`config.mk`:
```
export PLATFORM = asap7
export DESIGN_NAME = load_store_unit
export DESIGN_NICKNAME = d
export VERILOG_FILES = /design/src/rtl/load_store_unit.sv
export SDC_FILE = /design/constraint.sdc
export NUM_CORES = 1
export LEC_CHECK = 0
export BUFFER_PORTS_ARGS = -buffer_cell BUFx2_ASAP7_75t_R
export CAP_MARGIN = 20
export CORE_AREA = 1.5 1.5 15.5 15.7
export CORNER = TC
export DETAILED_ROUTE_END_ITERATION = 16
export DIE_AREA = 0 0 17 17.2
export SYNTH_ARGS = -nofsm -noshare
export SYNTH_HDL_FRONTEND = slang
export SYNTH_SLANG_ARGS = --single-unit
```
`constraint.sdc`:
```
# times in ps, capacitances in fF
create_clock -name clk -period 550 [get_ports clk]
set_input_delay 55 -clock clk [delete_from_list [all_inputs] [get_ports clk]]
set_output_delay 55 -clock clk [all_outputs]
set_load 5 [all_outputs]
```
`src/rtl/load_store_unit.sv`:
```
// Load/store unit between execute and a 32 x 32-bit registered-read data memory.
// Optional misalignment trap: define LSU_MISALIGN_TRAP_EN.
module load_store_unit #(
  parameter int unsigned ADDR_W = 7
) (
  input  logic              clk,
  input  logic              rst,
  input  logic              req_valid,
  output logic              req_ready,
  input  logic              req_we,
  input  logic [1:0]        req_size,
  input  logic              req_unsigned,
  input  logic [ADDR_W-1:0] req_addr,
  input  logic [31:0]       req_wdata,
  output logic              resp_valid,
  output logic [31:0]       resp_rdata,
  output logic              resp_err,
  output logic              mem_read_flag,
  output logic              mem_write_flag,
  output logic [4:0]        mem_addr,
  output logic [31:0]       mem_val,
  input  logic [31:0]       mem_read_out
);

  localparam logic [2:0] StIdle = 3'd0;
  localparam logic [2:0] StRd   = 3'd1;
  localparam logic [2:0] StLdx  = 3'd2;
  localparam logic [2:0] StWr   = 3'd3;
  localparam logic [2:0] StResp = 3'd4;

  localparam logic [1:0] SizeByte = 2'b00;
  localparam logic [1:0] SizeHalf = 2'b01;
  localparam logic [1:0] SizeWord = 2'b10;
  localparam logic [1:0] SizeIll  = 2'b11;

  logic [2:0]        state_q, state_d;
  logic              we_q;
  logic [1:0]        size_q;
  logic              unsigned_q;
  logic [ADDR_W-1:0] addr_q;
  logic [31:0]       wdata_q;
  logic [31:0]       rdata_q;

  logic              accept;
  logic              req_bad;
  logic [1:0]        req_size_n;
  logic              req_is_word;

  logic [4:0]        lane_shift;
  logic [31:0]       shifted_rd;
  logic [15:0]       half_lane;
  logic [31:0]       ld_ext;
  logic [31:0]       merged;

`ifdef LSU_MISALIGN_TRAP_EN
  logic err_q;

  assign req_bad = (req_size == SizeIll) ||
                   ((req_size == SizeHalf) && req_addr[0]) ||
                   ((req_size == SizeWord) && (req_addr[1:0] != 2'b00));
  assign req_size_n = req_size;
  assign resp_err   = err_q;
`else
  // Without the trap, size 11 behaves as a word and low address bits are dropped.
  assign req_bad    = 1'b0;
  assign req_size_n = (req_size == SizeIll) ? SizeWord : req_size;
  assign resp_err   = 1'b0;
`endif

  assign accept      = (state_q == StIdle) && req_valid;
  assign req_is_word = (req_size_n == SizeWord);

  assign req_ready      = (state_q == StIdle);
  assign resp_valid     = (state_q == StResp);
  assign resp_rdata     = rdata_q;
  assign mem_read_flag  = (state_q == StRd);
  assign mem_write_flag = (state_q == StWr);
  assign mem_addr       = 5'(addr_q[ADDR_W-1:2]);

  // Lane extraction and merge both work on the registered memory read data.
  assign lane_shift = {addr_q[1:0], 3'b000};
  assign shifted_rd = mem_read_out >> lane_shift;
  assign half_lane  = addr_q[1] ? mem_read_out[31:16] : mem_read_out[15:0];

  always_comb begin
    ld_ext = mem_read_out;
    unique case (size_q)
      SizeByte: ld_ext = unsigned_q ? {24'h0, shifted_rd[7:0]}
                                    : {{24{shifted_rd[7]}}, shifted_rd[7:0]};
      SizeHalf: ld_ext = unsigned_q ? {16'h0, half_lane}
                                    : {{16{half_lane[15]}}, half_lane};
      default:  ld_ext = mem_read_out;
    endcase
  end

  always_comb begin
    merged = wdata_q;
    unique case (size_q)
      SizeByte: merged = (mem_read_out & ~(32'h0000_00ff << lane_shift)) |
                         ({24'h0, wdata_q[7:0]} << lane_shift);
      SizeHalf: merged = addr_q[1] ? {wdata_q[15:0], mem_read_out[15:0]}
                                   : {mem_read_out[31:16], wdata_q[15:0]};
      default:  merged = wdata_q;
    endcase
  end

  assign mem_val = (state_q == StWr) ? merged : 32'h0;

  always_comb begin
    state_d = state_q;
    unique case (state_q)
      StIdle: begin
        if (accept) begin
          if (req_bad) begin
            state_d = StResp;
          end else if (req_we && req_is_word) begin
            state_d = StWr;
          end else begin
            state_d = StRd;
          end
        end
      end
      StRd:    state_d = we_q ? StWr : StLdx;
      StLdx:   state_d = StResp;
      StWr:    state_d = StResp;
      StResp:  state_d = StIdle;
      default: state_d = StIdle;
    endcase
  end

  always_ff @(posedge clk or posedge rst) begin
    if (rst) begin
      state_q <= StIdle;
    end else begin
      state_q <= state_d;
    end
  end

  always_ff @(posedge clk or posedge rst) begin
    if (rst) begin
      we_q       <= 1'b0;
      size_q     <= 2'b00;
      unsigned_q <= 1'b0;
      addr_q     <= '0;
      wdata_q    <= 32'h0;
    end else if (accept) begin
      we_q       <= req_we;
      size_q     <= req_size_n;
      unsigned_q <= req_unsigned;
      addr_q     <= req_addr;
      wdata_q    <= req_wdata;
    end
  end

  // Response data is held until the next response is produced.
  always_ff @(posedge clk or posedge rst) begin
    if (rst) begin
      rdata_q <= 32'h0;
    end else if (state_q == StLdx) begin
      rdata_q <= ld_ext;
    end else if ((state_q == StWr) || (accept && req_bad)) begin
      rdata_q <= 32'h0;
    end
  end

`ifdef LSU_MISALIGN_TRAP_EN
  always_ff @(posedge clk or posedge rst) begin
    if (rst) begin
      err_q <= 1'b0;
    end else if (accept && req_bad) begin
      err_q <= 1'b1;
    end else if ((state_q == StLdx) || (state_q == StWr)) begin
      err_q <= 1'b0;
    end
  end
`endif

endmodule
```
# After elaboration in Yosys (flattened, before gate mapping)
# Cells that the tools add are included.
[totals] reg_bits=78 latchBits=0 mem_bits_rw=0 romBits=0 output_inout_bits=74 elab_cells=41 n_memories=0
[op_classes] add_sub_neg=0 multipliers=0 div_mod_pow=0 n_lt_le_gt_ge=0 eq_ne=8 shift=3 muxes=14 n_bitwise=3 reduce_logical=6
[op_table] op="two-way mux 32 bit" n=6
[op_table] op="case mux 32 bit (2 select lines)" n=2
[op_table] op="bitwise AND 32 bit" n=1
[op_table] op="NOT 32 bit" n=1
[op_table] op="bitwise OR 32 bit" n=1
[op_table] op="<< shifter 8 x 5 -> 32 bit" n=1
[op_table] op="<< shifter 8 x 5 -> 32 bit (first input constant)" n=1
[op_table] op="right shift 32 x 5 -> 8 bit" n=1
[op_table] op="two-way mux 16 bit" n=1
[op_table] op="case mux 3 bit (3 select lines)" n=1
[op_table] op="== test 3 x 2 -> 1 bit (second input constant)" n=2
[op_table] op="== test 2 bit (second input constant)" n=2
[op_table] op="two-way mux 2 bit" n=2
[op_table] op="== test 3 x 1 -> 1 bit (second input constant)" n=1
[op_table] op="== test 3 bit (second input constant)" n=1
[op_table] op="zero test 3 bit" n=1
[op_table] op="two-way mux 3 bit" n=1
[op_table] op="== test 2 x 1 -> 1 bit (second input constant)" n=1
[op_table] op="logical AND 1 bit" n=2
[op_table] op="zero test 2 bit" n=1
[op_table] op="!= test 2 x 1 -> 1 bit (second input constant)" n=1
[op_table] op="nonzero test 2 bit" n=1
[op_table] op="OR reduction 2 bit" n=1
[op_table] op="two-way mux 1 bit" n=1

# Logic depth before layout (Yosys ltp)
# Gate-level depths: netlist (run 1).
[logic_depth] word_depth=7 mapped_depth=6 ltp_nobuf=5

# Worst setup path after synthesis (run 1)
# OpenSTA, ideal clock, no wires.
[synth_path] kind="register to output" startpoint="register size_q[0]" endpoint="output port mem_val[14]" arrival_time_ps=238.4 required_ps=495.0 slack_ps=256.6 path_stages_with_launch=7 n_path_buf=2 path_cell_list="DFFASRHQNx1 -> BUFx2 -> INVx1 -> AND3x1 -> BUFx2 -> AO22x1 -> OA21x2"
[synth_between] elab_chain_len=3 elab_cells_between_ends=4
[synth_lines] item="from (decl)" line_no="38" source="logic [1:0] size_q;"
[synth_lines] item="from (signal assigned)" line_no="148" source="size_q <= req_size_n;"
[synth_lines] item="== test 2 x 1 -> 1 bit or zero test 2 bit (tied branches)" line_no="98" source="unique case (size_q)"
[synth_lines] item="case mux 32 bit (2 select lines) (*)" line_no="98"
[synth_lines] item="two-way mux 32 bit (*)" line_no="107" source="assign mem_val = (state_q == StWr) ? merged : 32'h0;"
[synth_lines] item="to (decl)" line_no="21" source="output logic [31:0] mem_val,"
# Every way passes the cells marked *; elsewhere a longest branch is shown, timed or not.

# Worst setup path after layout (run 1)
[layout_path] startpoint="register state_q[1]" endpoint="output port mem_val[5]"
[layout_between] elab_chain_len=2
[layout_lines] item="from (decl)" line_no="36" source="logic [2:0] state_q, state_d;"
[layout_lines] item="from (signal assigned)" line_no="133" source="state_q <= StIdle;"
[layout_lines] item="from (signal assigned)" line_no="135" source="state_q <= state_d;"
[layout_lines] item="== test 3 x 2 -> 1 bit" line_no="107"
[layout_lines] item="two-way mux 32 bit" line_no="107"
# No other way between the ends.

==> results of run 1 <==
==> synth_stat cells (all sizes together) (10+ instances only) <==
cell	count	share of area
OA21	117	0.15
INV	65	0.037
AND3	31	0.035
AND2	21	0.025
AOI221	22	0.058
BUF	55	0.054
AO222	16	0.036
OA211	10	0.015
NAND2	38	0.044
DFFASRHQN	78	0.38
AO21	46	0.052
==> critical path, stage by stage, from the launching register on <==
cell and delay [ps]:
DFFASRHQNx1 98, INVx1 35, AND3x1 89, OA211x2 86, BUFx2 30
==> cell families after synthesis <==
group,Yosys count
buf+inv,120
other cells,2
flops,78
simple gates,97
compound gates,263
==> state kept, by name, indices dropped and copies added (netlist names) <==
name        flops
state_q         3
we_q            1
addr_q          7
size_q          2
unsigned_q      1
resp_rdata     32
wdata_q        32
==> cell type report <==
class	count	area, um2	area share
flip-flops and latches	78	29.6	0.318
well taps	104	3.03	0.0327
clock buffers	13	1.57	0.0170
repair buffers	159	11.7	0.126
clock inverters	2	0.160	0.00173
tie cells	79	3.46	0.0372
multi-input cells	360	40.5	0.436
inverters	65	2.89	0.0311
==> power breakdown <==
group / switching [mW] / total, mW / internal [mW]
registers: 0.0643 / 0.342 / 0.277
logic: 0.436 / 0.763 / 0.327
clock network: 0.0588 / 0.113 / 0.0540
==> stage by stage <==
step / cell area (um2) / total power, mW / utilization
final: 92.9 / 1.22 / 0.473
after global routing: 92.9 / 1.26 / 0.473
after global placement: 91.1 / 1.10 / 0.464
after floorplan: 80.6 / 0.997 / -
after detailed placement: 91.1 / 1.11 / 0.464
after CTS: 92.9 / 1.22 / 0.473
==> layer usage <==
metal	track usage	share of wire	vias to the layer above
M1	-	-	2322
M6	0	0	0
M5	0.0293	0.040	0
M7	0	0	-
M4	0.0307	0.11	99
M3	0.181	0.47	487
M2	0.219	0.37	3568
==> worst min-delay path by stage <==
stage               cells after the start            end  slack [ps]     startpoint
global route                            2    wdata_q[28]           5  req_wdata[28]
finish                                  2     wdata_q[1]          10   req_wdata[1]
CTS                                     2    wdata_q[12]           8  req_wdata[12]
floorplan                               1  resp_rdata[2]          63  resp_rdata[2]
global placement                        1  resp_rdata[5]          67  resp_rdata[5]
detailed placement                      1  resp_rdata[5]          67  resp_rdata[5]
==> metrics.yaml, run 1 <==
run_status:
  status: "complete, no violations"
route:
  routed_wire_per_std_cell_um: 2.70
  dr_vias_cell: 7.53
  detail-route-antenna-nets: 0
  detail_route.first_pass.iterations: 4
  wl_m3_um: 1100
  routed-wl-m4_um: 263
  detail_route.wirelength_um: 2320
  detailroute.via_count: 6476
  detail_route.wirelength.m2_um: 863
  route.detailed.drc: 0
  detail_route.iter0.violations: 204
worst_setup_path:
  timing.critical_path.from_type: "flip-flop"
  worst-r2r-setup-slack_ps: 176
  critPathKind: "reg -> out"
  endpoint_class_of_the_critical_path: "output port"
  cp_max_fo: 28
  crit-reg2reg-launch: "state_q[0]"
  reg2reg_depth: 6
  arrival_ps: 419
  timing.critical_path.to: "mem_val[5]"
  timing.rr.end: "wdata_q[19]"
  critPathLaunch: "state_q[1]"
  cp.required_ps: 495
timing:
  timing.slew.headroom: 0.323
  worst_hold_margin_ps: 9.71
  setup_repair_after_global_routing_missed_its_margin: "no"
  final_max_slew_viol_count: 0
  min_period_over_period: 0.862
  worst_slack_ps: 76.0
  clock_skew_ps: 5.52
  tightest_slew_ps: 217
  setup-violations-final: 0
  fin_setup_tns_ps: 0
  finalCriticalPeriod_ps: 474
  clock.fmax_mhz: 2110
  final_hold_viol_count: 0
clocking:
  total_cts_buffers: 9
  path_clk_slew_ps: 27
  cts_post_setup_buffers_inserted: 0
  cts-root-to-sink-buffers: 2
  cts.sinks: 78
  htree_levels: 3
  worstSkewPairLatency_ps: 66
  cts_tree: "built"
  library_cell_used_as_clock_root_buffer: "BUFx4"
  post_cts.resized_instances: 0
  holdBufCountCts: 0
logic_synthesis:
  yosys.area_share.simple: 0.113
  synth-seq-cells: 78
  synth_fa_ha_area_frac: 0
  netlist_instances: 560
  synthesized_area_fraction_occupied_by_ao_oa_aoi_and_oai_cells: 0.412
  synth_comb_area_leader: "compound AO/OA/AOI/OAI gates"
  synth.distinct_cells: 33
  synth_sequential_area_ratio: 0.383
  synth_async_sr_flop_share: 1.00
  synth_area_per_cell_um2: 0.138
  post_synth_xor_area_fraction: 0
  syn_area_um2: 77.2
  yosysWarnings: 1
  dominantRegCellSynth: "DFFASRHQNx1"
die:
  core_region_area_um2: 196
  starting_density: 0.393
  design.portCount: 152
  floorplan.die_area_um2: 292
  fp-row-count: 52
  die_width_um: 17
  die_height_um: 17.2
placement:
  placedCellCount: 845
  dp_hpwl_um: 1750
  gpl.final_weighted_congestion: 0.587
  port_buffers: 150
  pre_cts_ws_ps: 159
cells_and_area:
  layout_commonest_cell: "BUFx2"
  layoutNonFillerInstCount: 860
  diodes: 0
  layout.nets: 830
  drive_gt1_frac: 0.464
  area_growth_syn_to_layout_pct: 20.3
  layout_common_cells: "151 x BUFx2, 117 x OA21x2, 78 x DFFASRHQNx1, 78 x TIEHIx1, 62 x INVx1"
  fill_cells: 1100
global_route:
  gr-total-overflow: 0
  grtUsageTotal: 0.0938
  grt_start_max_net_pins: 61
  grt_pass1_wl_um: 3390
  grt_pass1_vias: 5823
pwr:
  power_per_cell_area_nw_per_um2: 13100
  total_leakage_power_nw: 65.2
  vdd.ir_drop.worst_mv: 2.89
hold_path:
  worst_hold_path_type: "in -> reg"
run:
  max-cap-violations: 0
Power figures use the tool's default switching activity.
==> inputs of run 2 (changes only) <==
--- a/config.mk
+++ b/config.mk
@@ -5,12 +5,13 @@
 export SDC_FILE = /design/constraint.sdc
 export NUM_CORES = 1
 export LEC_CHECK = 0
+export ABC_AREA = 1
 export BUFFER_PORTS_ARGS = -buffer_cell BUFx2_ASAP7_75t_R
 export CAP_MARGIN = 20
-export CORE_AREA = 1.5 1.5 15.5 15.7
+export CORE_AREA = 1.5 1.5 16.1 16.3
 export CORNER = TC
 export DETAILED_ROUTE_END_ITERATION = 16
-export DIE_AREA = 0 0 17 17.2
+export DIE_AREA = 0 0 17.6 17.8
 export SYNTH_ARGS = -nofsm -noshare
 export SYNTH_HDL_FRONTEND = slang
 export SYNTH_SLANG_ARGS = --single-unit
==> metrics.yaml, run 2 <==
clocking:
  cts_tree: "built"
  post_cts.resized_instances: 0  # unchanged
  holdBufCountCts: 0  # unchanged
  worstSkewPairLatency_ps: 66  # about the same
  library_cell_used_as_clock_root_buffer: "BUFx4"
  cts.sinks: 78  # unchanged
  total_cts_buffers: 9  # unchanged
  path_clk_slew_ps: 26  # -2 ps
  cts-root-to-sink-buffers: 2  # unchanged
  cts_post_setup_buffers_inserted: 0  # unchanged
  htree_levels: 3  # unchanged
hold_path:
  worst_hold_path_type: "in -> reg"
timing:
  min_period_over_period: 0.881  # +0.0191
  clock.fmax_mhz: 2060  # -2.2%
  setup_repair_after_global_routing_missed_its_margin: "no"
  clock_skew_ps: 4.68  # -0.839 ps
  timing.slew.headroom: 0.335  # +0.0123
  setup-violations-final: 0  # unchanged
  final_max_slew_viol_count: 0  # unchanged
  final_hold_viol_count: 0  # unchanged
  fin_setup_tns_ps: 0  # unchanged
  finalCriticalPeriod_ps: 485  # +10.5 ps
  tightest_slew_ps: 213  # -3.92 ps
die:
  die_height_um: 17.8  # +3.5%
  core_region_area_um2: 213  # +8.3%
  fp-row-count: 54  # +3.8%
  floorplan.die_area_um2: 313  # +7.1%
  design.portCount: 152  # unchanged
  die_width_um: 17.6  # +3.5%
  starting_density: 0.391  # -0.00234
global_route:
  grt_pass1_vias: 6216  # +6.7%
  gr-total-overflow: 0  # unchanged
  grtUsageTotal: 0.0926  # -0.00114
  grt_start_max_net_pins: 49  # -20%
  grt_pass1_wl_um: 3580  # +5.5%
route:
  detail_route.iter0.violations: 158  # -23%
  wl_m3_um: 1100  # -0.36%
  route.detailed.drc: 0  # unchanged
  routed_wire_per_std_cell_um: 2.44  # -9.5%
  detail_route.wirelength_um: 2400  # +3.5%
  dr_vias_cell: 7.02  # -6.8%
  detail_route.wirelength.m2_um: 931  # +7.9%
  detail_route.first_pass.iterations: 3  # -1
  detailroute.via_count: 6908  # +6.7%
  detail-route-antenna-nets: 0  # unchanged
  routed-wl-m4_um: 263  # unchanged
worst_setup_path:
  timing.critical_path.from_type: "flip-flop"
  crit_chain: "INVx4 > NOR2x1 > INVx1 > OAI22x1 > AOI21x1 > AOI21x1 > BUFx2"
  timing.rr.end: "wdata_q[31]"
  worst-r2r-setup-slack_ps: 149  # -27 ps
  endpoint_class_of_the_critical_path: "output port"
  critPathKind: "reg -> out"
  timing.critical_path.to: "mem_val[21]"
  reg2reg_depth: 7  # +1
  cp_max_fo: 17  # -39%
  critical_path.max_stage_delay_ps: 94  # -4 ps
  arrival_ps: 430  # +11 ps
  crit-reg2reg-launch: "state_q[1]"
  cp_common_cell: "AOI21x1"
  critPathLaunch: "size_q[1]"
  critical_path.slowest_cell: "DFFASRHQNx1"
  cp.required_ps: 495  # about the same
cells_and_area:
  diodes: 0  # unchanged
  drive_gt1_frac: 0.288  # -0.177
  area_growth_syn_to_layout_pct: 19.2
  layout_common_cells: "152 x BUFx2, 104 x INVx1, 92 x AO21x1"
  fill_cells: 1217  # +11%
  final_design_area_no_fill_um2: 99.0  # +6.6%
  postLayoutCoreUtil: 0.466  # -0.00706
  layout_commonest_cell: "BUFx2"
  layout.nets: 949  # +14%
logic_synthesis:
  yosys.cell_count.top_type: "INVx1"
  ys_top_cells_by_area: "DFFASRHQNx1 36%, AO21x1 9.7%, OA21x2 6.8%, AOI21x1 6.5%, OAI21x1 5.9%"
  synth_top_cell_by_area: "DFFASRHQNx1"
  synth_area_per_cell_um2: 0.123  # -10%
  yosysWarnings: 1  # unchanged
  synth.cells.most_frequent: "105 x INVx1, 92 x AO21x1, 78 x DFFASRHQNx1"
  syn_area_um2: 83.1  # +7.6%
  netlist_instances: 673  # +20%
  dominantRegCellSynth: "DFFASRHQNx1"
  synth.distinct_cells: 29  # -12%
  synth_async_sr_flop_share: 1.00  # unchanged
  synth-seq-cells: 78  # unchanged
  yosys.area.top_type_share: 0.356  # -0.0271
  synth_sequential_area_ratio: 0.356  # -0.0271
placement:
  gpl.final_weighted_congestion: 0.590  # +0.49%
  dp_hpwl_um: 1900  # +8.5%
  placed_area_um2: 97.2  # +6.7%
  port_buffers: 150  # unchanged
run_status:
  status: "complete, no violations"
run:
  max-cap-violations: 0  # unchanged
pwr:
  total_leakage_power_nw: 67.4  # +3.3%
  power_per_cell_area_nw_per_um2: 12600  # -4.3%
  vdd.ir_drop.worst_mv: 3.17  # +9.7%
run 2: cell types whose count changed in the layout (fill, tap and decap cells not counted), sizes merged, moves of 9 or more:
cell    previous run  this run
AO21              46        92
INV               67       113
OA21             117        55
OAI21              7        42
AO22               9        20
OR3                2        15
AOI221            22         3
AND3              31        42
AOI21              9        46
AO222             16         0
NOR2               2        47
OA211             10         1
AND2              21         4
run 2: metrics by stage:
step	cells	hold slack (ps)	power, mW	setup slack [ps]
2_1_floorplan	750	54.8	1.03	241
3_3_place_gp	967	56.7	1.14	150
3_5_place_dp	967	57.2	1.14	145
4_1_cts	983	3.86	1.25	69.1
5_1_grt	984	0.379	1.30	44.2
6_report	984	6.21	1.24	65.5
run 2: how the worst min path moves through the flow:
stage / startpoint / to / cells after the start
5_1_grt: req_wdata[23] / wdata_q[23] / 2
3_5_place_dp: resp_rdata[3] / resp_rdata[3] / 1
2_1_floorplan: resp_rdata[0] / resp_rdata[0] / 1
3_3_place_gp: resp_rdata[0] / resp_rdata[0] / 1
4_1_cts: req_wdata[21] / wdata_q[21] / 2
6_report: req_size[0] / size_q[0] / 2
run 2: kinds of logic after synthesis:
kind of cell | Yosys count | synth area share
buffers and inverters | 161 | 0.110
and+or+nand+nor | 147 | 0.160
DFF | 78 | 0.356
other | 2 | 0.00105
AOI/OAI and AO/OA | 285 | 0.373
run 2: worst max-delay path, delay by kind of cell (launching register included):
kind                   cells  cell delay, ps
buffers and inverters      3             154
and+or+nand+nor            1              38
AOI/OAI and AO/OA          3              68
DFF                        1              94
run 2: cell type report:
| cell class | count | area, um2 | area share |
|---|---|---|---|
| multi-input combinational | 432 | 44.3 | 0.447 |
| sequential | 78 | 29.6 | 0.299 |
| timing repair buffer | 162 | 12.0 | 0.121 |
| inverter | 109 | 4.87 | 0.0492 |
| tie | 79 | 3.46 | 0.0349 |
| tap | 108 | 3.15 | 0.0318 |
| clock buffer | 12 | 1.37 | 0.0138 |
| clock inverter | 4 | 0.350 | 0.00353 |
run 2: routing by layer:
metal,track usage,up-vias,part of all wire
M4,0.0349,107,0.11
M6,0,0,0
M7,0,-,0
M3,0.170,463,0.46
M1,-,2573,-
M2,0.221,3765,0.39
M5,0.0307,0,0.046
run 2: power breakdown:
group          internal [mW]  switching (mW)
combinational          0.296           0.502
clock                 0.0486          0.0632
sequential             0.274          0.0595
